[src/rtl/ucsbece154b_refill_engine.sv]
`default_nettype none
// ============================================================================
// Module   : ucsbece154b_refill_engine
// Brief    : Instruction-cache miss refill engine. After an accepted miss it
//            waits DELAY_CYCLES, then streams one block from a combinational
//            instruction memory, one word per cycle, tagged with its in-block
//            index and a last flag. Sequential or critical-word-first order.
//            A one-entry pending slot allows back-to-back refills; flush_i
//            aborts both the active and the pending refill.
// Revision : 1.0 - initial release
// ============================================================================
module ucsbece154b_refill_engine #(
    parameter int ADDR_WIDTH   = 32,
    parameter int DATA_WIDTH   = 32,
    parameter int BLOCK_SIZE   = 4,
    parameter int DELAY_CYCLES = 5,
    parameter int CWF          = 1
) (
    input  logic                          clk,
    input  logic                          reset_i,
    input  logic                          req_valid_i,
    input  logic [ADDR_WIDTH-1:0]         req_addr_i,
    output logic                          req_ready_o,
    input  logic                          flush_i,
    output logic [ADDR_WIDTH-1:0]         mem_addr_o,
    input  logic [DATA_WIDTH-1:0]         mem_rdata_i,
    output logic                          rsp_valid_o,
    output logic [DATA_WIDTH-1:0]         rsp_data_o,
    output logic [$clog2(BLOCK_SIZE)-1:0] rsp_word_o,
    output logic                          rsp_last_o,
    output logic                          busy_o
);

    // ------------------------------------------------------------------------
    // Derived constants
    // ------------------------------------------------------------------------
    localparam int BYTE_BITS  = $clog2(DATA_WIDTH / 8);
    localparam int BLOCK_BITS = $clog2(BLOCK_SIZE);
    localparam int OFF_LSB    = BYTE_BITS;
    localparam int OFF_MSB    = BLOCK_BITS + BYTE_BITS - 1;
    localparam int TAG_LSB    = BLOCK_BITS + BYTE_BITS;
    localparam int DLY_W      = (DELAY_CYCLES > 1) ? $clog2(DELAY_CYCLES) : 1;

    localparam logic [DLY_W-1:0]      DLY_LAST  = (DELAY_CYCLES > 0) ? DLY_W'(DELAY_CYCLES - 1) : '0;
    localparam logic [BLOCK_BITS:0]   BEAT_LAST = (BLOCK_BITS + 1)'(BLOCK_SIZE - 1);
    localparam logic [DLY_W-1:0]      DLY_ONE   = DLY_W'(1);
    localparam logic [BLOCK_BITS:0]   BEAT_ONE  = (BLOCK_BITS + 1)'(1);

    typedef enum logic [1:0] {
        ST_IDLE  = 2'd0,
        ST_DELAY = 2'd1,
        ST_READ  = 2'd2
    } state_t;

    // A fresh refill skips the wait state entirely when there is no latency
    localparam state_t ST_START = (DELAY_CYCLES > 0) ? ST_DELAY : ST_READ;

    // ------------------------------------------------------------------------
    // State
    // ------------------------------------------------------------------------
    state_t                  state_q,       state_d;
    logic [ADDR_WIDTH-1:0]   active_addr_q, active_addr_d;
    logic                    pend_valid_q,  pend_valid_d;
    logic [ADDR_WIDTH-1:0]   pend_addr_q,   pend_addr_d;
    logic [DLY_W-1:0]        dly_cnt_q,     dly_cnt_d;
    logic [BLOCK_BITS:0]     beat_q,        beat_d;
    logic                    rsp_valid_q,   rsp_valid_d;
    logic [DATA_WIDTH-1:0]   rsp_data_q,    rsp_data_d;
    logic [BLOCK_BITS-1:0]   rsp_word_q,    rsp_word_d;
    logic                    rsp_last_q,    rsp_last_d;

    logic                    w_accept;
    logic                    w_last_beat;
    logic [BLOCK_BITS-1:0]   w_off;
    logic [BLOCK_BITS-1:0]   w_idx;
    logic                    w_do_start;
    logic [ADDR_WIDTH-1:0]   w_start_addr;
    logic                    w_unused_bits;

    // Byte-within-word bits of the miss address never reach memory
    assign w_unused_bits = ^active_addr_q[BYTE_BITS-1:0];

    assign req_ready_o = ~pend_valid_q & ~flush_i;
    assign w_accept    = req_valid_i & req_ready_o;
    assign busy_o      = (state_q != ST_IDLE);

    assign w_off       = active_addr_q[OFF_MSB:OFF_LSB];
    assign w_last_beat = (state_q == ST_READ) && (beat_q == BEAT_LAST);

    // Word index of the current beat; wrap comes from the BLOCK_BITS-wide add
    always_comb begin
        w_idx = beat_q[BLOCK_BITS-1:0];
        if (CWF != 0) begin
            w_idx = w_off + beat_q[BLOCK_BITS-1:0];
        end
    end

    // Memory address: block base plus current word index (index 0 when not reading)
    always_comb begin
        mem_addr_o = {active_addr_q[ADDR_WIDTH-1:TAG_LSB], {BLOCK_BITS{1'b0}}, {BYTE_BITS{1'b0}}};
        if (state_q == ST_READ) begin
            mem_addr_o = {active_addr_q[ADDR_WIDTH-1:TAG_LSB], w_idx, {BYTE_BITS{1'b0}}};
        end
    end

    assign rsp_valid_o = rsp_valid_q;
    assign rsp_data_o  = rsp_data_q;
    assign rsp_word_o  = rsp_word_q;
    assign rsp_last_o  = rsp_last_q;

    // Next-state logic: sequencing, pending slot handling and beat capture
    always_comb begin
        state_d       = state_q;
        active_addr_d = active_addr_q;
        pend_valid_d  = pend_valid_q;
        pend_addr_d   = pend_addr_q;
        dly_cnt_d     = dly_cnt_q;
        beat_d        = beat_q;
        rsp_valid_d   = 1'b0;
        rsp_data_d    = rsp_data_q;
        rsp_word_d    = rsp_word_q;
        rsp_last_d    = rsp_last_q;
        w_do_start    = 1'b0;
        w_start_addr  = req_addr_i;

        case (state_q)
            ST_IDLE: begin
                if (w_accept) begin
                    w_do_start = 1'b1;
                end
            end

            ST_DELAY: begin
                if (w_accept) begin
                    pend_valid_d = 1'b1;
                    pend_addr_d  = req_addr_i;
                end
                if (dly_cnt_q == DLY_LAST) begin
                    state_d = ST_READ;
                    beat_d  = '0;
                end else begin
                    dly_cnt_d = dly_cnt_q + DLY_ONE;
                end
            end

            ST_READ: begin
                rsp_valid_d = 1'b1;
                rsp_data_d  = mem_rdata_i;
                rsp_word_d  = w_idx;
                rsp_last_d  = w_last_beat;
                if (w_last_beat) begin
                    // A request landing on the last beat can only be accepted
                    // with the slot empty, so it never competes with pending.
                    if (w_accept) begin
                        w_do_start = 1'b1;
                    end else if (pend_valid_q) begin
                        w_do_start   = 1'b1;
                        w_start_addr = pend_addr_q;
                        pend_valid_d = 1'b0;
                    end else begin
                        state_d = ST_IDLE;
                    end
                end else begin
                    beat_d = beat_q + BEAT_ONE;
                    if (w_accept) begin
                        pend_valid_d = 1'b1;
                        pend_addr_d  = req_addr_i;
                    end
                end
            end

            default: begin
                state_d = ST_IDLE;
            end
        endcase

        if (w_do_start) begin
            active_addr_d = w_start_addr;
            state_d       = ST_START;
            dly_cnt_d     = '0;
            beat_d        = '0;
        end

        // Abort wins over any request or final beat in the same cycle
        if (flush_i) begin
            state_d      = ST_IDLE;
            pend_valid_d = 1'b0;
            rsp_valid_d  = 1'b0;
            dly_cnt_d    = '0;
            beat_d       = '0;
        end
    end

    // State registers with asynchronous active-low reset
    always_ff @(posedge clk or negedge reset_i) begin
        if (!reset_i) begin
            state_q       <= ST_IDLE;
            active_addr_q <= '0;
            pend_valid_q  <= 1'b0;
            pend_addr_q   <= '0;
            dly_cnt_q     <= '0;
            beat_q        <= '0;
            rsp_valid_q   <= 1'b0;
            rsp_data_q    <= '0;
            rsp_word_q    <= '0;
            rsp_last_q    <= 1'b0;
        end else begin
            state_q       <= state_d;
            active_addr_q <= active_addr_d;
            pend_valid_q  <= pend_valid_d;
            pend_addr_q   <= pend_addr_d;
            dly_cnt_q     <= dly_cnt_d;
            beat_q        <= beat_d;
            rsp_valid_q   <= rsp_valid_d;
            rsp_data_q    <= rsp_data_d;
            rsp_word_q    <= rsp_word_d;
            rsp_last_q    <= rsp_last_d;
        end
    end

endmodule
`default_nettype wire

[config.mk]
export PLATFORM = asap7
export DESIGN_NAME = ucsbece154b_refill_engine
export DESIGN_NICKNAME = d
export VERILOG_FILES = /design/src/rtl/ucsbece154b_refill_engine.sv
export SDC_FILE = /design/constraint.sdc
export NUM_CORES = 1
export LEC_CHECK = 0
export BUFFER_PORTS_ARGS = -buffer_cell BUFx2_ASAP7_75t_R
export CORE_MARGIN = 2
export CORE_UTILIZATION = 45
export CORNER = BC
export CTS_CLUSTER_DIAMETER = 20
export DETAILED_ROUTE_END_ITERATION = 10
export GPL_ROUTABILITY_DRIVEN = 0
export PLACE_DENSITY = 0.73
export SYNTH_ARGS = -nofsm -noshare
export SYNTH_HDL_FRONTEND = slang
export SYNTH_SLANG_ARGS = --single-unit
[constraint.sdc]
# times in ps, capacitances in fF
create_clock -name clk -period 482 [get_ports clk]
set_input_delay 24.1 -clock clk [delete_from_list [all_inputs] [get_ports clk]]
set_output_delay 24.1 -clock clk [all_outputs]
set_load 5 [all_outputs]
[asap7_excerpts/config.mk]
# Some lines of asap7/config.mk
# The design's config.mk overrides what is set with ?=.
export DONT_USE_CELLS          = *x1p*_ASAP7* *xp*_ASAP7*
export DONT_USE_CELLS          += SDF* ICG*
export IO_PLACER_H             ?= M4
export IO_PLACER_V             ?= M5
export MIN_ROUTING_LAYER       ?= M2
export MIN_CLK_ROUTING_LAYER   ?= M4
export MAX_ROUTING_LAYER       ?= M7
[asap7_excerpts/tech.lef]
# Some lines of asap7/lef/asap7_tech_1x_201209.lef
LAYER M1
  TYPE ROUTING ;
  DIRECTION VERTICAL ;
  PITCH 0.036 ;
  WIDTH 0.018 ;
END M1
LAYER M2
  TYPE ROUTING ;
  DIRECTION HORIZONTAL ;
  WIDTH 0.018 ;
  PITCH 0.045 0.036 ;
END M2
LAYER M3
  TYPE ROUTING ;
  DIRECTION VERTICAL ;
  PITCH 0.036 ;
  WIDTH 0.018 ;
END M3
LAYER M4
  TYPE ROUTING ;
  DIRECTION HORIZONTAL ;
  PITCH 0.048 ;
  WIDTH 0.024 ;
END M4
LAYER M5
  TYPE ROUTING ;
  DIRECTION VERTICAL ;
  PITCH 0.048 ;
  WIDTH 0.024 ;
END M5
LAYER M6
  TYPE ROUTING ;
  DIRECTION HORIZONTAL ;
  PITCH 0.064 ;
  WIDTH 0.032 ;
END M6
LAYER M7
  TYPE ROUTING ;
  DIRECTION VERTICAL ;
  PITCH 0.064 ;
  WIDTH 0.032 ;
  TYPE ROUTING ;
  DIRECTION VERTICAL ;
END M7
# Some lines of asap7/lef/asap7sc7p5t_28_R_1x_220121a.lef
SITE asap7sc7p5t
  CLASS CORE ;
  SIZE 0.054 BY 0.270 ;
END asap7sc7p5t
[asap7_excerpts/setRC.tcl]
# Some lines of asap7/setRC.tcl
# Resistance in kohm and capacitance in fF, per um of wire. Final timing uses extracted values instead.
set_layer_rc -layer M2 -resistance 4.62311E-02 -capacitance 1.84542E-01
set_layer_rc -layer M3 -resistance 3.63251E-02 -capacitance 1.53955E-01
set_layer_rc -layer M4 -resistance 2.03083E-02 -capacitance 1.89434E-01
set_layer_rc -layer M5 -resistance 1.93005E-02 -capacitance 1.71593E-01
set_layer_rc -layer M6 -resistance 1.18619E-02 -capacitance 1.76146E-01
set_layer_rc -layer M7 -resistance 1.25311E-02 -capacitance 1.47030E-01
set_wire_rc -signal -resistance 3.23151E-02 -capacitance 1.73323E-01
set_wire_rc -clock -resistance 5.13971E-02 -capacitance 1.44549E-01
[asap7_excerpts/cells.lib]
/* An excerpt, not the whole library; the values are those that the flow read. Cells: for some kinds
   of gate, the type with the most total area after synthesis (run 1). It also covers part of the
   worst setup path after layout (run 1). Some of that path's arcs have their delay table, with only
   the index points near the path's slews and loads. Where several tables fit an arc's edges, the
   slowest sets its delay; tables that set no delay on this path are left out. Further tables are
   examples, with their first few index points only. Units and nominal conditions, the same in each
   file, are given once. Everything else is left out. */
/* asap7/lib/NLDM/asap7sc7p5t_AO_RVT_FF_nldm_211120.lib.gz */
library (asap7sc7p5t_AO_RVT_FF_nldm_211120) {
  delay_model : table_lookup;
  capacitive_load_unit (1,ff);
  leakage_power_unit : "1pW";
  time_unit : "1ps";
  voltage_unit : "1V";
  nom_temperature : 0;
  nom_voltage : 0.77;
  operating_conditions (PVT_0P77V_0C) {
    process : 1;
    temperature : 0;
    voltage : 0.77;
  }
  lu_table_template (delay_template_7x7_x1) {
    variable_1 : input_net_transition;
    variable_2 : total_output_net_capacitance;
  }
  cell (AOI21x1_ASAP7_75t_R) {
    area : 0.11664;
    pin (Y) {
      direction : output;
      function : "(!A1 * !B) + (!A2 * !B)";
      timing () {
        related_pin : "B";
        timing_sense : negative_unate;
        timing_type : combinational;
        when : "(A1 * !A2)";
        cell_rise (delay_template_7x7_x1) {
          index_1 ("5, 10, 20");
          index_2 ("0.36, 0.72, 1.44");
          values ( \
            "6.58224, 7.57425, 9.47029", \
            "8.05003, 9.04459, 10.9626", \
            "10.1169, 11.4443, 13.8547" \
          );
        }
      }
    }
    pin (A1) {
      direction : input;
      capacitance : 1.23979;
      rise_capacitance : 1.22328;
      fall_capacitance : 1.23979;
    }
    pin (A2) {
      direction : input;
      capacitance : 1.08977;
      rise_capacitance : 1.08884;
      fall_capacitance : 1.08977;
    }
    pin (B) {
      direction : input;
      capacitance : 1.24162;
      rise_capacitance : 1.24162;
      fall_capacitance : 1.23913;
    }
  }
}
/* asap7/lib/NLDM/asap7sc7p5t_INVBUF_RVT_FF_nldm_220122.lib.gz */
library (asap7sc7p5t_INVBUF_RVT_FF_nldm_211120) {
  cell (BUFx2_ASAP7_75t_R) {
    area : 0.0729;
    leakage_power () {
      value : 86.9786;
    }
    pin (Y) {
      direction : output;
      function : "A";
    }
    pin (A) {
      direction : input;
      capacitance : 0.577042;
      rise_capacitance : 0.577042;
      fall_capacitance : 0.576706;
    }
  }
}
/* asap7/lib/NLDM/asap7sc7p5t_OA_RVT_FF_nldm_211120.lib.gz */
library (asap7sc7p5t_OA_RVT_FF_nldm_211120) {
  lu_table_template (delay_template_7x7_x1) {
    variable_1 : input_net_transition;
    variable_2 : total_output_net_capacitance;
  }
  cell (OA211x2_ASAP7_75t_R) {
    area : 0.11664;
    leakage_power () {
      value : 109.87;
    }
    pin (Y) {
      direction : output;
      function : "(A1 * B * C) + (A2 * B * C)";
      timing () {
        related_pin : "A2";
        timing_sense : positive_unate;
        timing_type : combinational;
        cell_fall (delay_template_7x7_x1) {
          index_1 ("160, 320");
          index_2 ("1.44, 2.88, 5.76");
          values ( \
            "52.8442, 56.0481, 61.1071", \
            "70.808, 74.3536, 79.8881" \
          );
        }
      }
    }
    pin (A1) {
      direction : input;
      capacitance : 0.541166;
      rise_capacitance : 0.536639;
      fall_capacitance : 0.541166;
    }
    pin (A2) {
      direction : input;
      capacitance : 0.570419;
      rise_capacitance : 0.570067;
      fall_capacitance : 0.570419;
    }
    pin (B) {
      direction : input;
      capacitance : 0.437017;
      rise_capacitance : 0.437017;
      fall_capacitance : 0.430291;
    }
    pin (C) {
      direction : input;
      capacitance : 0.447261;
      rise_capacitance : 0.447261;
      fall_capacitance : 0.439142;
    }
  }
}
/* asap7/lib/NLDM/asap7sc7p5t_SIMPLE_RVT_FF_nldm_211120.lib.gz */
library (asap7sc7p5t_SIMPLE_RVT_FF_nldm_250407) {
  lu_table_template (delay_template_7x7) {
    variable_1 : input_net_transition;
    variable_2 : total_output_net_capacitance;
  }
  cell (NAND2x1_ASAP7_75t_R) {
    area : 0.08748;
    cell_leakage_power : 73.0228;
    leakage_power () {
      value : 73.0228;
    }
    pin (Y) {
      direction : output;
      function : "(!A) + (!B)";
    }
    pin (A) {
      direction : input;
      capacitance : 1.07898;
      rise_capacitance : 1.07898;
      fall_capacitance : 1.04531;
    }
    pin (B) {
      direction : input;
      capacitance : 1.08055;
      rise_capacitance : 1.07894;
      fall_capacitance : 1.08055;
    }
  }
  cell (OR2x2_ASAP7_75t_R) {
    area : 0.08748;
    pin (Y) {
      direction : output;
      function : "(A) + (B)";
      timing () {
        related_pin : "A";
        timing_sense : positive_unate;
        timing_type : combinational;
        cell_fall (delay_template_7x7) {
          index_1 ("20, 40, 80");
          index_2 ("1.44, 2.88");
          values ( \
            "20.041, 22.4971", \
            "23.4809, 26.0188", \
            "28.4383, 31.1127" \
          );
        }
      }
    }
    pin (A) {
      direction : input;
      capacitance : 0.574119;
      rise_capacitance : 0.561511;
      fall_capacitance : 0.574119;
    }
    pin (B) {
      direction : input;
      capacitance : 0.572042;
      rise_capacitance : 0.572042;
      fall_capacitance : 0.571471;
    }
  }
  cell (OR5x2_ASAP7_75t_R) {
    area : 0.13122;
    pin (Y) {
      direction : output;
      function : "(A) + (B) + (C) + (D) + (E)";
      timing () {
        related_pin : "E";
        timing_sense : positive_unate;
        timing_type : combinational;
        cell_fall (delay_template_7x7) {
          index_1 ("10, 20, 40");
          index_2 ("46.08, 92.16");
          values ( \
            "101.849, 155.817", \
            "103.284, 157.262", \
            "105.745, 159.718" \
          );
        }
      }
    }
    pin (A) {
      direction : input;
      capacitance : 0.567263;
      rise_capacitance : 0.567263;
      fall_capacitance : 0.565762;
    }
    pin (B) {
      direction : input;
      capacitance : 0.522543;
      rise_capacitance : 0.511176;
      fall_capacitance : 0.522543;
    }
    pin (C) {
      direction : input;
      capacitance : 0.520554;
      rise_capacitance : 0.508496;
      fall_capacitance : 0.520554;
    }
    pin (D) {
      direction : input;
      capacitance : 0.52043;
      rise_capacitance : 0.507623;
      fall_capacitance : 0.52043;
    }
    pin (E) {
      direction : input;
      capacitance : 0.562403;
      rise_capacitance : 0.54886;
      fall_capacitance : 0.562403;
    }
  }
}
/* asap7/lib/NLDM/asap7sc7p5t_SEQ_RVT_FF_nldm_220123.lib */
library (asap7sc7p5t_SEQ_RVT_FF_nldm_220123) {
  lu_table_template (delay_template_7x7) {
    variable_1 : input_net_transition;
    variable_2 : total_output_net_capacitance;
  }
  power_lut_template (passive_power_template_7x1) {
    variable_1 : input_transition_time;
  }
  cell (DFFASRHQNx1_ASAP7_75t_R) {
    area : 0.37908;
    leakage_power () {
      value : 190.671;
    }
    pin (QN) {
      direction : output;
      function : "IQN";
      timing () {
        related_pin : "CLK";
        timing_sense : non_unate;
        timing_type : rising_edge;
        cell_fall (delay_template_7x7) {
          index_1 ("20, 40, 80");
          index_2 ("5.76, 11.52, 23.04");
          values ( \
            "60.73, 76.2625, 103.966", \
            "64.8754, 80.4174, 108.155", \
            "70.3828, 85.9414, 113.695" \
          );
        }
      }
    }
    pin (CLK) {
      direction : input;
      capacitance : 0.503152;
      rise_capacitance : 0.503152;
      fall_capacitance : 0.502958;
      internal_power () {
        when : "(!D * !RESETN * !SETN * !QN)";
        rise_power (passive_power_template_7x1) {
          index_1 ("5, 10");
          values ( \
            "0.3345, 0.32966" \
          );
        }
      }
    }
    pin (D) {
      direction : input;
      capacitance : 0.623429;
      rise_capacitance : 0.623429;
      fall_capacitance : 0.620511;
    }
    pin (RESETN) {
      direction : input;
      capacitance : 0.802909;
      rise_capacitance : 0.802909;
      fall_capacitance : 0.800303;
    }
    pin (SETN) {
      direction : input;
      capacitance : 1.16446;
      rise_capacitance : 1.16211;
      fall_capacitance : 1.16446;
    }
    ff (IQN,IQNN) {
      clear : "!SETN";
      clocked_on : "CLK";
      next_state : "!D";
      preset : "!RESETN";
    }
  }
}
Word level (Yosys, flattened, before mapping)
Index checks and enable logic that the tools add are counted.
{ "totals": {"register_bits": 109, "output_inout_bits": 70, "in_bits": 68, "mem_bits_rw": 0, "romBits": 0, "n_memories": 0, "latch_bits": 0} }
{ "classes": {"shifts": 0, "mux": 36, "div_mod_pow": 0, "n_bitwise": 4, "addsub": 3, "n_eq_ne": 13, "mul": 0, "magnitude_cmp": 0, "n_reduce_logical": 12} }
{ "ops": {"columns": ["cell", "n"], "rows": [
  ["$mux 32", 6],
  ["$pmux 32 s2", 1],
  ["$mux 3", 8],
  ["$ne 4x4->1 const B", 6],
  ["$mux 2", 6],
  ["$mux 1", 10],
  ["$add 3x1->3 const B", 2],
  ["$ne 3x3->1 const B", 2],
  ["$pmux 2 s3", 1],
  ["$pmux 3 s2", 1],
  ["$reduce_and 2->1", 3],
  ["$reduce_bool 3->1", 2],
  ["$reduce_and 5->1", 1],
  ["$mux 4", 1],
  ["$pmux 1 s2", 2],
  ["$reduce_bool 2->1", 2],
  ["$reduce_bool 4->1", 1],
  ["$eq 3x2->1 const B", 1],
  ["$eq 3x3->1 const B", 1],
  ["$reduce_and 3->1", 1],
  ["$add 2x2->2", 1],
  ["$and 1x1->1", 2],
  ["$eq 2x1->1 const B", 1],
  ["$eq 2x2->1 const B", 1],
  ["other kinds (4)", 5]
]} }

Depth between registers and ports, before layout
Gate-level depths: netlist (run 1).
{ "logic_depth": {"word_depth": 8, "depth_mapped": 8, "ltp_nobuf": 5} }

Least setup slack after synthesis (run 1)
No wires, ideal clock.
{ "synth_timing": {"path_type": "reg2reg", "startpoint": "reg state_q[0]", "endpoint": "reg pend_addr_q[10]", "path_buffers": 2, "setup_time_ps": 14.7, "t_arrival_ps": 176.9, "setup_slack_ps": 290.4, "required_time_ps": 467.3, "stages_incl_launch_ff": 8, "cell_sequence": "DFFASRHQNx1 > INVx1 > NAND2x1 > AO21x1 > BUFx2 > BUFx2 > NAND2x1 > OA21x2"} }
{ "synth_via": {"elab_chain_len": 4} }
{ "synth_lines": {"columns": ["element", "line_no", "text"], "rows": [
  ["from (decl)", "61", "state_t state_q, state_d;"],
  ["from (signal assigned)", "208", "state_q <= state_d;"],
  ["$eq 2x2->1", "88, 126", null],
  ["$logic_and 1x1->1", "88", "assign w_last_beat = (state_q == ST_READ) && (beat_q == BEAT_LAST);"],
  ["$ne 2x2->1 (no line)", null, null],
  ["$reduce_and 2->1 (no line)", null, null],
  ["to (signal assigned)", "211", "pend_addr_q <= pend_addr_d;"],
  ["to (decl)", "64", "logic [ADDR_WIDTH-1:0] pend_addr_q, pend_addr_d;"]
]} }
Several ways; a longest one is shown, not always the timed one.
A chain may end at the register's enable or synchronous reset.

Worst setup path in the final report (run 1)
{ "layout_timing": {"startpoint": "reg beat_q[0]", "endpoint": "reg active_addr_q[27]"} }
{ "layout_via": {"elab_chain_len": 4} }
{ "layout_lines": {"columns": ["element", "line_no", "text"], "rows": [
  ["from (decl)", "66", "logic [BLOCK_BITS:0] beat_q, beat_d;"],
  ["from (signal assigned)", "213", "beat_q <= beat_d;"],
  ["$eq 3x2->1 *", "88", null],
  ["$logic_and 1x1->1 *", "88", null],
  ["$mux 1 / $mux 32 (equally long branches)", "151", "if (w_last_beat) begin"],
  ["$pmux 1 s2 / $mux 32 (equally long branches)", "126", "case (state_q)"],
  ["to (signal assigned)", "209", "active_addr_q <= active_addr_d;"],
  ["to (decl)", "62", "logic [ADDR_WIDTH-1:0] active_addr_q, active_addr_d;"]
]} }
Every way passes the cells marked *; elsewhere a longest branch is shown, timed or not.

Use of the excerpt's cells after synthesis (run 1)
{ "synth_cell_usage": {"columns": ["lib_cell", "n", "total_area_um2"], "rows": [
  ["DFFASRHQNx1", 105, 39.803],
  ["NAND2x1", 65, 5.686],
  ["BUFx2", 52, 3.791],
  ["OA211x2", 32, 3.732],
  ["AOI21x1", 31, 3.616],
  ["OR2x2", 3, 0.262],
  ["other types (22)", 229, 18.531],
  ["total", 517, 75.422]
]} }

Slew, load and delay along the final worst setup path (run 1)
Extracted parasitics: loads include the wires, and delays are computed at the effective capacitance, not at the whole load.
{ "layout_launch": {"path_type": "reg2reg", "launch_clk_at_ps": 49.4} }
{ "layout_path_arcs": {"columns": ["lib_cell", "pins", "edge_in_out", "input_wire_delay_ps", "input_slew_ps", "fanout", "load_cap_fF", "arc_delay_ps", "out_arrival_ps"], "rows": [
  ["DFFASRHQNx1", "CLK->QN", "rise->fall", 0.0, 22.6, 8, 6.91, 64.1, 113.6],
  ["OR2x2", "A->Y", "fall->fall", 0.3, 47.5, 3, 1.97, 25.3, 139.1],
  ["OR5x2", "E->Y", "fall->fall", 0.1, 10.3, 60, 57.70, 86.4, 225.6],
  ["OA211x2", "A2->Y", "fall->fall", 56.8, 239.8, 1, 1.30, 61.5, 343.9],
  ["AOI21x1", "B->Y", "fall->rise", 0.1, 15.7, 1, 0.78, 10.6, 354.6]
]} }
{ "layout_path_end": {"t_arrival_ps": 354.6, "required_time_ps": 518.3, "setup_slack_ps": 163.7} }

==> results of run 1 <==
==> area by class of cell <==
cell class	instances	area, um2
multi-input combinational	271	26.8
sequential	105	39.8
clock buffer	12	1.34
clock inverter	4	0.321
tie	107	4.68
fill	840	67.0
timing repair buffer	232	17.1
inverter	75	3.30
tap	94	2.74
==> worst max-delay path: stages (launching register included) <==
cell and delay (ps):
DFFASRHQNx1_ASAP7_75t_R 64, OR2x2_ASAP7_75t_R 25, OR5x2_ASAP7_75t_R 86, OA211x2_ASAP7_75t_R 61, AOI21x1_ASAP7_75t_R 11
==> Yosys cell counts <==
cell / count / share of area (%)
AND3x1_ASAP7_75t_R: 39 / 4.5
TIELOx1_ASAP7_75t_R: 1 / 0.058
DFFASRHQNx1_ASAP7_75t_R: 105 / 53
XNOR2x2_ASAP7_75t_R: 1 / 0.21
XOR2x2_ASAP7_75t_R: 1 / 0.21
BUFx4f_ASAP7_75t_R: 3 / 0.46
OA211x2_ASAP7_75t_R: 32 / 4.9
OA21x2_ASAP7_75t_R: 34 / 4.6
INVx2_ASAP7_75t_R: 1 / 0.077
AO32x1_ASAP7_75t_R: 1 / 0.15
OR2x2_ASAP7_75t_R: 3 / 0.35
AO21x2_ASAP7_75t_R: 1 / 0.14
INVx1_ASAP7_75t_R: 74 / 4.3
AOI211x1_ASAP7_75t_R: 1 / 0.23
NAND2x1_ASAP7_75t_R: 65 / 7.5
BUFx6f_ASAP7_75t_R: 9 / 1.7
AO21x1_ASAP7_75t_R: 39 / 4.5
OR3x1_ASAP7_75t_R: 5 / 0.58
OR5x1_ASAP7_75t_R: 1 / 0.15
OAI21x1_ASAP7_75t_R: 2 / 0.31
AND2x2_ASAP7_75t_R: 5 / 0.58
AOI21x1_ASAP7_75t_R: 31 / 4.8
BUFx2_ASAP7_75t_R: 52 / 5.0
TIEHIx1_ASAP7_75t_R: 1 / 0.058
AO211x2_ASAP7_75t_R: 2 / 0.62
NOR2x1_ASAP7_75t_R: 2 / 0.23
OR4x1_ASAP7_75t_R: 1 / 0.14
AND4x1_ASAP7_75t_R: 5 / 0.68
==> cells by family after synthesis <==
group / synth area share [%]
other: 0.116
buffers and inverters: 11.6
and+or+nand+nor: 14.8
DFF: 52.8
xor gates and xnor gates: 0.425
AOI/OAI and AO/OA: 20.3
==> registers in the layout, indices dropped and copies added, names as in the netlist <==
register / cells
dly_cnt_q: 3
beat_q: 3
rsp_word_o: 2
state_q: 2
pend_valid_q: 1
pend_addr_q: 30
rsp_last_o: 1
rsp_data_o: 32
rsp_valid_o: 1
active_addr_q: 30
==> through the flow <==
stage / power, mW / cells / instance area [um2]
2_1_floorplan: 1.24 / 622 / 80.0
3_3_place_gp: 1.36 / 789 / 87.4
3_5_place_dp: 1.37 / 789 / 87.4
4_1_cts: 1.56 / 899 / 96.0
5_1_grt: 1.61 / 900 / 96.1
6_report: 1.55 / 900 / 96.1
==> final timing paths <==
path	cells past startpoint	slack (ps)	startpoint	to
setup / recovery	4	164	beat_q[0]$_DFFE_PN0P_	active_addr_q[27]$_DFFE_PN0P_
max in group asynchronous	2	369	reset_i	active_addr_q[7]$_DFFE_PN0P_
hold reg to reg	1	39	rsp_last_o$_DFFE_PN0P_	rsp_last_o$_DFFE_PN0P_
min in group asynchronous	1	15	reset_i	active_addr_q[14]$_DFFE_PN0P_
setup reg to reg	4	164	beat_q[0]$_DFFE_PN0P_	active_addr_q[27]$_DFFE_PN0P_
hold / removal	4	4	mem_rdata_i[11]	rsp_data_o[11]$_DFFE_PN0P_
==> report_power, final <==
| part | switching, mW | internal (mW) | leakage, nW |
|---|---|---|---|
| sequential | 0.0935 | 0.531 | 12.4 |
| clock | 0.107 | 0.0711 | 1.26 |
| combinational | 0.428 | 0.320 | 31.2 |
==> routing by layer <==
layer	vias to the layer above	GRT usage [%]
M1	2113	-
M2	3067	15.1
M3	357	14.1
M4	83	2.54
M5	0	2.77
M6	0	0
M7	-	0
==> results.py, run 1 <==
metrics = {
    "pwr": {
        "leakage_nw": 44.8,
        "ir_worst_vdd_mv": 3.33,
        "power_density_mw_per_mm2": 16100,
    },
    "cells_and_area": {
        "syn2layout_area_growth_pct": 27.4,
        "core_occupancy_in_the_finished_layout_pct": 58.9,
        "number_of_diodes_added_for_antenna_fixing": 0,
        "finish.net_count": 869,
        "mostFrequentLayoutCells": "228 x BUFx2_ASAP7_75t_R, 105 x DFFASRHQNx1_ASAP7_75t_R, 105 x TIEHIx1_ASAP7_75t_R",
        "layout.cells.most_common": "BUFx2_ASAP7_75t_R",
        "final_layout_size_suffix_gt1_share_pct": 40.9,
    },
    "sta": {
        "max_slew.worst_pin.slew_ps": 255,
        "fin_worst_hold_slack_ps": 4.44,
        "final_min_period_over_clock_period_pct": 66.0,
        "hold_viol": 0,
        "grt_setup_unrepaired": "false",
        "setup_viol": 0,
        "period_minus_slack_ps": 318,
        "drv_slew": 0,
        "final.setup.worst_slack_ps": 164,
        "worst_clock_skew_ps": 3.30,
        "setup-tns-final_ps": 0,
        "timing.slew.headroom_pct": 20.2,
        "maxClockFrequency_ghz": 3.14,
    },
    "critical_path": {
        "worstSetupStartpointType": "register",
        "critPathArrivalTime_ps": 355,
        "criticalPathCategory": "register to register",
        "cp-end-kind": "register",
        "crit_required_ps": 518,
        "crit_path_max_fanout": 60,
    },
    "grt": {
        "grt_max_degree": 67,
        "grt_pass1_vias": 5231,
        "gr-usage-all-layers_pct": 7.05,
        "grt_pass1_wl_um": 2640,
        "grt.overflow.total": 0,
    },
    "routing": {
        "drt_wl_total_um": 1660,
        "post-route-drc-count": 0,
        "antenna_violating_nets_post_route": 0,
        "vias": 5620,
        "m3WireLength_um": 792,
        "wl_per_cell_um": 1.84,
        "drt-pass1-iter-count": 4,
        "route.m4.wl_um": 177,
        "avgViaCountPerCell": 6.24,
        "detail_route.iter0.violations": 120,
        "highest_layer": "M5",
        "routedLengthm2_um": 599,
    },
    "place": {
        "port_buffers": 133,
        "dp_slack_ps": 198,
        "hpwl_um": 1160,
    },
    "clock_network": {
        "cts_hold_buf": 94,
        "cts_setup_buffers": 0,
        "clkTransAtPathRegs_ps": 25,
        "tritoncts.num_buffers": 9,
        "cts_max_level": 3,
        "post_cts_resized": 0,
        "tritoncts": "done",
        "max-clock-path-buffers": 2,
        "tritoncts_num_sinks": 105,
        "clock_latency_ps": 50,
        "cts-root-buf": "BUFx4_ASAP7_75t_R",
    },
    "flow_run": {
        "cap_violations": 0,
    },
    "synth": {
        "synth_area_um2": 75.4,
        "synth.lib_cells_used.distinct": 28,
        "postSynthAreaPerCell_um2": 0.146,
        "yosys_warnings": 1,
        "yosysSeqAreaShare_pct": 52.8,
        "synth_cells": 517,
        "postSynthRegisterBits": 105,
    },
    "outcome": {
        "outcome": "completed",
    },
    "die": {
        "die_y_um": 16.9,
        "floorplan.initialDensity_pct": 46.2,
        "placeableCoreArea_um2": 163,
        "fp.dieArea_um2": 287,
        "floorplan.rows": 47,
        "io_pins": 138,
        "chipWidth_um": 16.9,
    },
    "hold_path": {
        "hold_path.class": "primary input to register",
    },
}
(Power assumes the default switching activity.)
==> run 2: changes to the inputs <==
==> constraint.sdc (replaced) <==
# times in ps, capacitances in fF
create_clock -name clk -period 313 [get_ports clk]
set_input_delay 15.65 -clock clk [delete_from_list [all_inputs] [get_ports clk]]
set_output_delay 15.65 -clock clk [all_outputs]
set_load 5 [all_outputs]
==> run 2 against run 1 <==
Effect of this change: core utilization up 2.1 points; count of clock-buffer cells in the layout shrank 1; cell count increased by 4.8%; wire length rose by 8.1%; critical path type is now register to output pin; largest power group unchanged.
==> results.py, run 2 (same netlist as run 1, synthesis figures left out) <==
metrics = {
    "pwr": {
        "power_density_mw_per_mm2": 24300,
        "totalPowerFinal_mw": 2.42,
        "ir_worst_vdd_mv": 5.32,
        "leakage_nw": 47.5,
    },
    "hold_path": {
        "hold_path.class": "primary input to register",
        "hold-path-cell-count": 4,
    },
    "critical_path": {
        "worstReg2RegEnd": "active_addr_q[2]$_DFFE_PN0P_",
        "cp-end-kind": "output pin",
        "worstSetupStartpointType": "register",
        "cpPeakStageDelay_ps": 70,
        "critPathArrivalTime_ps": 248,
        "crit_required_ps": 297,
        "critPathCapture": "mem_addr_o[3]",
        "critPathLaunch": "state_q[1]$_DFFE_PN0P_",
        "timing.rr.start": "beat_q[0]$_DFFE_PN0P_",
        "crit_path_max_fanout": 34,
        "crit_path_top_delay_cell": "DFFASRHQNx1_ASAP7_75t_R",
        "timing.critical_path.cells": "INVx2, BUFx3, AND2x2, AND3x1, BUFx2",
        "criticalPathCategory": "register to output pin",
        "reg2reg_depth": 5,
        "reg2reg_slack_ps": 65,
    },
    "cells_and_area": {
        "multi_input_comb_area_um2": 26.8,
        "finish.net_count": 912,
        "mostFrequentLayoutCells": "264 x BUFx2_ASAP7_75t_R, 105 x DFFASRHQNx1_ASAP7_75t_R, 105 x TIEHIx1_ASAP7_75t_R",
        "core_occupancy_in_the_finished_layout_pct": 61.0,
        "final_layout_size_suffix_gt1_share_pct": 43.9,
        "stdcell_count": 943,
        "number_of_diodes_added_for_antenna_fixing": 0,
        "syn2layout_area_growth_pct": 31.9,
        "largest_register_ffs": 32,
        "layout.cells.most_common": "BUFx2_ASAP7_75t_R",
        "fillers": 793,
        "area.sequential_um2": 39.8,
    },
    "routing": {
        "drt_wl_total_um": 1790,
        "wl_per_cell_um": 1.90,
        "detail_route.iter0.violations": 131,
        "drt-pass1-iter-count": 4,
        "post-route-drc-count": 0,
        "vias": 5803,
        "antenna_violating_nets_post_route": 0,
        "avgViaCountPerCell": 6.15,
    },
    "sta": {
        "worst_clock_skew_ps": 3.54,
        "hold_viol": 0,
        "final_min_period_over_clock_period_pct": 84.3,
        "setup-tns-final_ps": 0,
        "max_slew.worst_pin.slew_ps": 130,
        "maxClockFrequency_ghz": 3.79,
        "period_minus_slack_ps": 264,
        "drv_slew": 0,
        "grt_setup_unrepaired": "false",
        "setup_viol": 0,
        "timing.slew.headroom_pct": 59.5,
    },
    "die": {
        "floorplan.rows": 47,
        "io_pins": 138,
        "floorplan.initialDensity_pct": 46.2,
        "placeableCoreArea_um2": 163,
        "chipWidth_um": 16.9,
        "fp.dieArea_um2": 287,
        "die_y_um": 16.9,
    },
    "clock_network": {
        "tritoncts": "done",
        "post_cts_resized": 0,
        "cts_max_level": 3,
        "clock_latency_ps": 50,
        "tritoncts.num_buffers": 9,
        "max-clock-path-buffers": 2,
        "cts_setup_buffers": 0,
        "cts-root-buf": "BUFx4_ASAP7_75t_R",
        "clkTransAtPathRegs_ps": 23,
        "tritoncts_num_sinks": 105,
    },
    "grt": {
        "grt_pass1_wl_um": 2840,
        "grt_pass1_vias": 5670,
        "gr-usage-all-layers_pct": 7.57,
        "grt_max_degree": 73,
        "grt.overflow.total": 0,
    },
    "flow_run": {
        "cap_violations": 0,
    },
    "place": {
        "hpwl_um": 1190,
        "placedCellCount": 796,
        "port_buffers": 133,
    },
    "outcome": {
        "outcome": "completed",
    },
}
## run 2: changes by cell type in the layout (fill, tap and decap cells not counted), sizes merged
cell / delta
BUF: +42
INV: +1
## run 2: how the worst min path moves through the flow
stage                   from                            end  slack, ps
2_1_floorplan        reset_i  active_addr_q[10]$_DFFE_PN0P_         -1
3_3_place_gp         flush_i         state_q[1]$_DFFE_PN0P_         28
5_1_grt        req_addr_i[7]     pend_addr_q[7]$_DFFE_PN0P_        0.4
3_5_place_dp         flush_i         state_q[1]$_DFFE_PN0P_         30
6_report       req_addr_i[7]     pend_addr_q[7]$_DFFE_PN0P_          3
4_1_cts              reset_i         rsp_last_o$_DFFE_PN0P_        0.2
## run 2: metal layers
layer | part of all wire [%] | track usage [%] | wire length (um)
M2 | 35 | 15.8 | 627
M3 | 51 | 16.2 | 909
M4 | 9.3 | 2.19 | 167
M5 | 5.0 | 2.65 | 89
M6 | 0 | 0 | 0
M7 | 0 | 0 | 0
## run 2: power breakdown
group	internal, mW	leakage (nW)	switching (mW)
clock network	0.116	1.38	0.173
logic	0.502	33.8	0.667
registers	0.817	12.4	0.145
total	1.43	47.5	0.984
## run 2: area by class of cell
cell class	count	share of cell area [%]
Timing Repair Buffer	275	20.5
Clock buffer	11	1.33
Sequential cell	105	40.0
Inverter	75	3.31
Clock inverter	5	0.425
Tap cell	94	2.76
Tie cell	107	4.71
Multi-Input combinational cell	271	27.0
## run 2: repair_timing
item                                    in CTS  in global routing
hold buffers                               130                  1
hold endpoints to repair                   127                  2
endpoints found under the setup margin       0                  0
## run 2: worst max-delay path: cells and delay by family (launching register included)
kind	cells	cell delay [ps]
AND/OR/NAND/NOR	2	49
flip-flops	1	70
buffers and inverters	3	73
## run 2: through the flow
stage / setup WS (ps) / area [um2] / hold WS (ps)
global route: 38.3 / 99.5 / 0.420
global placement: 79.3 / 88.2 / 28.3
detailed placement: 78.0 / 88.2 / 29.7
CTS: 44.6 / 99.4 / 0.230
floorplan: 121 / 80.0 / -1.25
finish: 49.0 / 99.5 / 2.77
==> run 3: changes to the inputs <==
--- a/config.mk
+++ b/config.mk
@@ -12,7 +12,7 @@
 export CTS_CLUSTER_DIAMETER = 20
 export DETAILED_ROUTE_END_ITERATION = 10
 export GPL_ROUTABILITY_DRIVEN = 0
-export PLACE_DENSITY = 0.73
+export PLACE_DENSITY = 0.75
 export SYNTH_ARGS = -nofsm -noshare
 export SYNTH_HDL_FRONTEND = slang
 export SYNTH_SLANG_ARGS = --single-unit
==> constraint.sdc (replaced) <==
# times in ps, capacitances in fF
create_clock -name clk -period 227 [get_ports clk]
set_input_delay 11.35 -clock clk [delete_from_list [all_inputs] [get_ports clk]]
set_output_delay 11.35 -clock clk [all_outputs]
set_load 5 [all_outputs]
==> run 3 against run 2 <==
Effect of this change: cell count rose by 5.0%; largest cell class unchanged; worst setup slack got worse by 36 ps; cell area rose by 3.8%; die area did not move; register-to-register slack got worse by 52 ps; sequential share of layout area fell by 1.5 points; clock skew rose by 0.20 ps; non-clock buffer count rose by 48; via count rose by 5.3%.
==> results.py, run 3 (same netlist as run 1, synthesis figures left out) <==
metrics = {
    "sta": {
        "period_minus_slack_ps": 214,
        "final_min_period_over_clock_period_pct": 94.4,
        "maxClockFrequency_ghz": 4.67,
        "timing.slew.headroom_pct": 70.3,
        "drv_slew": 0,
        "worst_clock_skew_ps": 3.73,
        "grt_setup_unrepaired": "false",
        "final.setup.worst_slack_ps": 12.7,
        "max_slew.worst_pin.slew_ps": 95.0,
        "fin_worst_hold_slack_ps": 2.28,
        "setup-tns-final_ps": 0,
        "setup_viol": 0,
        "hold_viol": 0,
    },
    "routing": {
        "avgViaCountPerCell": 6.17,
        "wl_per_cell_um": 1.85,
        "detail_route.iter0.violations": 151,
        "post-route-drc-count": 0,
        "drt-pass1-iter-count": 4,
        "vias": 6112,
        "routedLengthm2_um": 634,
        "route.m4.wl_um": 176,
        "antenna_violating_nets_post_route": 0,
        "drt_wl_total_um": 1830,
        "m3WireLength_um": 931,
    },
    "place": {
        "dp_slack_ps": 21.8,
        "port_buffers": 133,
        "placedCellCount": 804,
        "hpwl_um": 1230,
        "placed_area_um2": 89.0,
    },
    "cells_and_area": {
        "final_layout_size_suffix_gt1_share_pct": 46.9,
        "core_occupancy_in_the_finished_layout_pct": 63.3,
        "stdcell_area_um2": 103,
        "layout.cells.most_common": "BUFx2_ASAP7_75t_R",
        "number_of_diodes_added_for_antenna_fixing": 0,
        "mostFrequentLayoutCells": "299 x BUFx2_ASAP7_75t_R, 105 x DFFASRHQNx1_ASAP7_75t_R, 105 x TIEHIx1_ASAP7_75t_R",
        "largest_register_ffs": 32,
        "syn2layout_area_growth_pct": 36.9,
        "finish.net_count": 960,
        "stdcell_count": 990,
    },
    "hold_path": {
        "hold_path.class": "primary input to register",
        "hold-path-cell-count": 5,
    },
    "critical_path": {
        "criticalPathCategory": "register to register",
        "cp-end-kind": "register",
        "crit_path_max_fanout": 20,
        "crit_path_top_delay_cell": "DFFASRHQNx1_ASAP7_75t_R",
        "reg2reg_depth": 8,
        "critPathArrivalTime_ps": 251,
        "cpPeakStageDelay_ps": 46,
        "worstSetupStartpointType": "register",
        "timing.critical_path.cells": "BUFx3, NOR2x1, AO211x2, AO21x2, BUFx6f, NAND2x1, OA21x2, BUFx2",
        "crit_required_ps": 264,
    },
    "clock_network": {
        "cts-root-buf": "BUFx4_ASAP7_75t_R",
        "clock_latency_ps": 49,
        "tritoncts_num_sinks": 105,
        "cts_max_level": 3,
        "post_cts_resized": 0,
        "tritoncts.num_buffers": 9,
        "tritoncts": "done",
        "clkTransAtPathRegs_ps": 22,
        "max-clock-path-buffers": 2,
    },
    "die": {
        "floorplan.initialDensity_pct": 46.2,
        "fp.dieArea_um2": 287,
        "die_y_um": 16.9,
        "floorplan.rows": 47,
        "chipWidth_um": 16.9,
        "io_pins": 138,
        "placeableCoreArea_um2": 163,
    },
    "pwr": {
        "power_density_mw_per_mm2": 33600,
        "leakage_nw": 51.3,
        "ir_worst_vdd_mv": 8.06,
        "totalPowerFinal_mw": 3.47,
    },
    "grt": {
        "grt_max_degree": 43,
        "grt_pass1_vias": 5809,
        "grt_pass1_wl_um": 2890,
        "gr-usage-all-layers_pct": 7.71,
        "grt.overflow.total": 0,
    },
    "outcome": {
        "outcome": "completed",
    },
    "flow_run": {
        "cap_violations": 0,
    },
}
-- run 3: cell count changes in the layout (fill, tap and decap cells not counted), sizes merged --
cell and change:
INV -1, BUF +48
-- run 3: cell type report --
cell class                      instances  area (um2)
Inverter                               75        3.30
Fill cell                             814        59.9
Multi-Input combinational cell        271        26.8
Tie cell                              107        4.68
Timing Repair Buffer                  323        24.2
Sequential cell                       105        39.8
Tap cell                               94        2.74
Clock inverter                          4       0.321
Clock buffer                           11        1.33
-- run 3: routing by layer --
metal  global-route usage (%)  up-vias  share of wire, %
M7                          0        -                 0
M6                          0        0                 0
M5                       2.73        0               5.0
M4                       2.54       88               9.6
M3                       16.3      407                51
M2                       15.9     3323                35
M1                          -     2294                 -
-- run 3: path summary, 6_finish.rpt --
kind                                   startpoint                             to  slack (ps)
min                                req_addr_i[18]  active_addr_q[18]$_DFFE_PN0P_           2
min in group asynchronous                 reset_i       pend_valid_q$_DFFE_PN0P_           8
max reg2reg                 beat_q[0]$_DFFE_PN0P_     pend_addr_q[7]$_DFFE_PN0P_          13
max in group asynchronous                 reset_i    pend_addr_q[25]$_DFFE_PN0P_         177
max                         beat_q[0]$_DFFE_PN0P_     pend_addr_q[7]$_DFFE_PN0P_          13
min reg2reg                rsp_last_o$_DFFE_PN0P_         rsp_last_o$_DFFE_PN0P_          39
-- run 3: report_power, final --
part	leakage (nW)	internal (mW)	total, mW	switching [mW]
clock	1.29	0.155	0.382	0.227
combinational	37.6	0.803	1.77	0.967
sequential	12.4	1.13	1.32	0.192
-- run 3: timing repair --
| action | in CTS | in global routing |
|---|---|---|
| setup buffers | 0 | 5 |
| hold buffers | 164 | 2 |
| endpoints found under the hold margin | 121 | 6 |
| setup endpoints to repair | 0 | 15 |
-- run 3: critical path, delay by kind of cell (launching register included) --
kind / cells / cell delay (ps)
flops: 1 / 46
compound gates: 3 / 66
buf+inv: 3 / 58
simple gates: 2 / 25
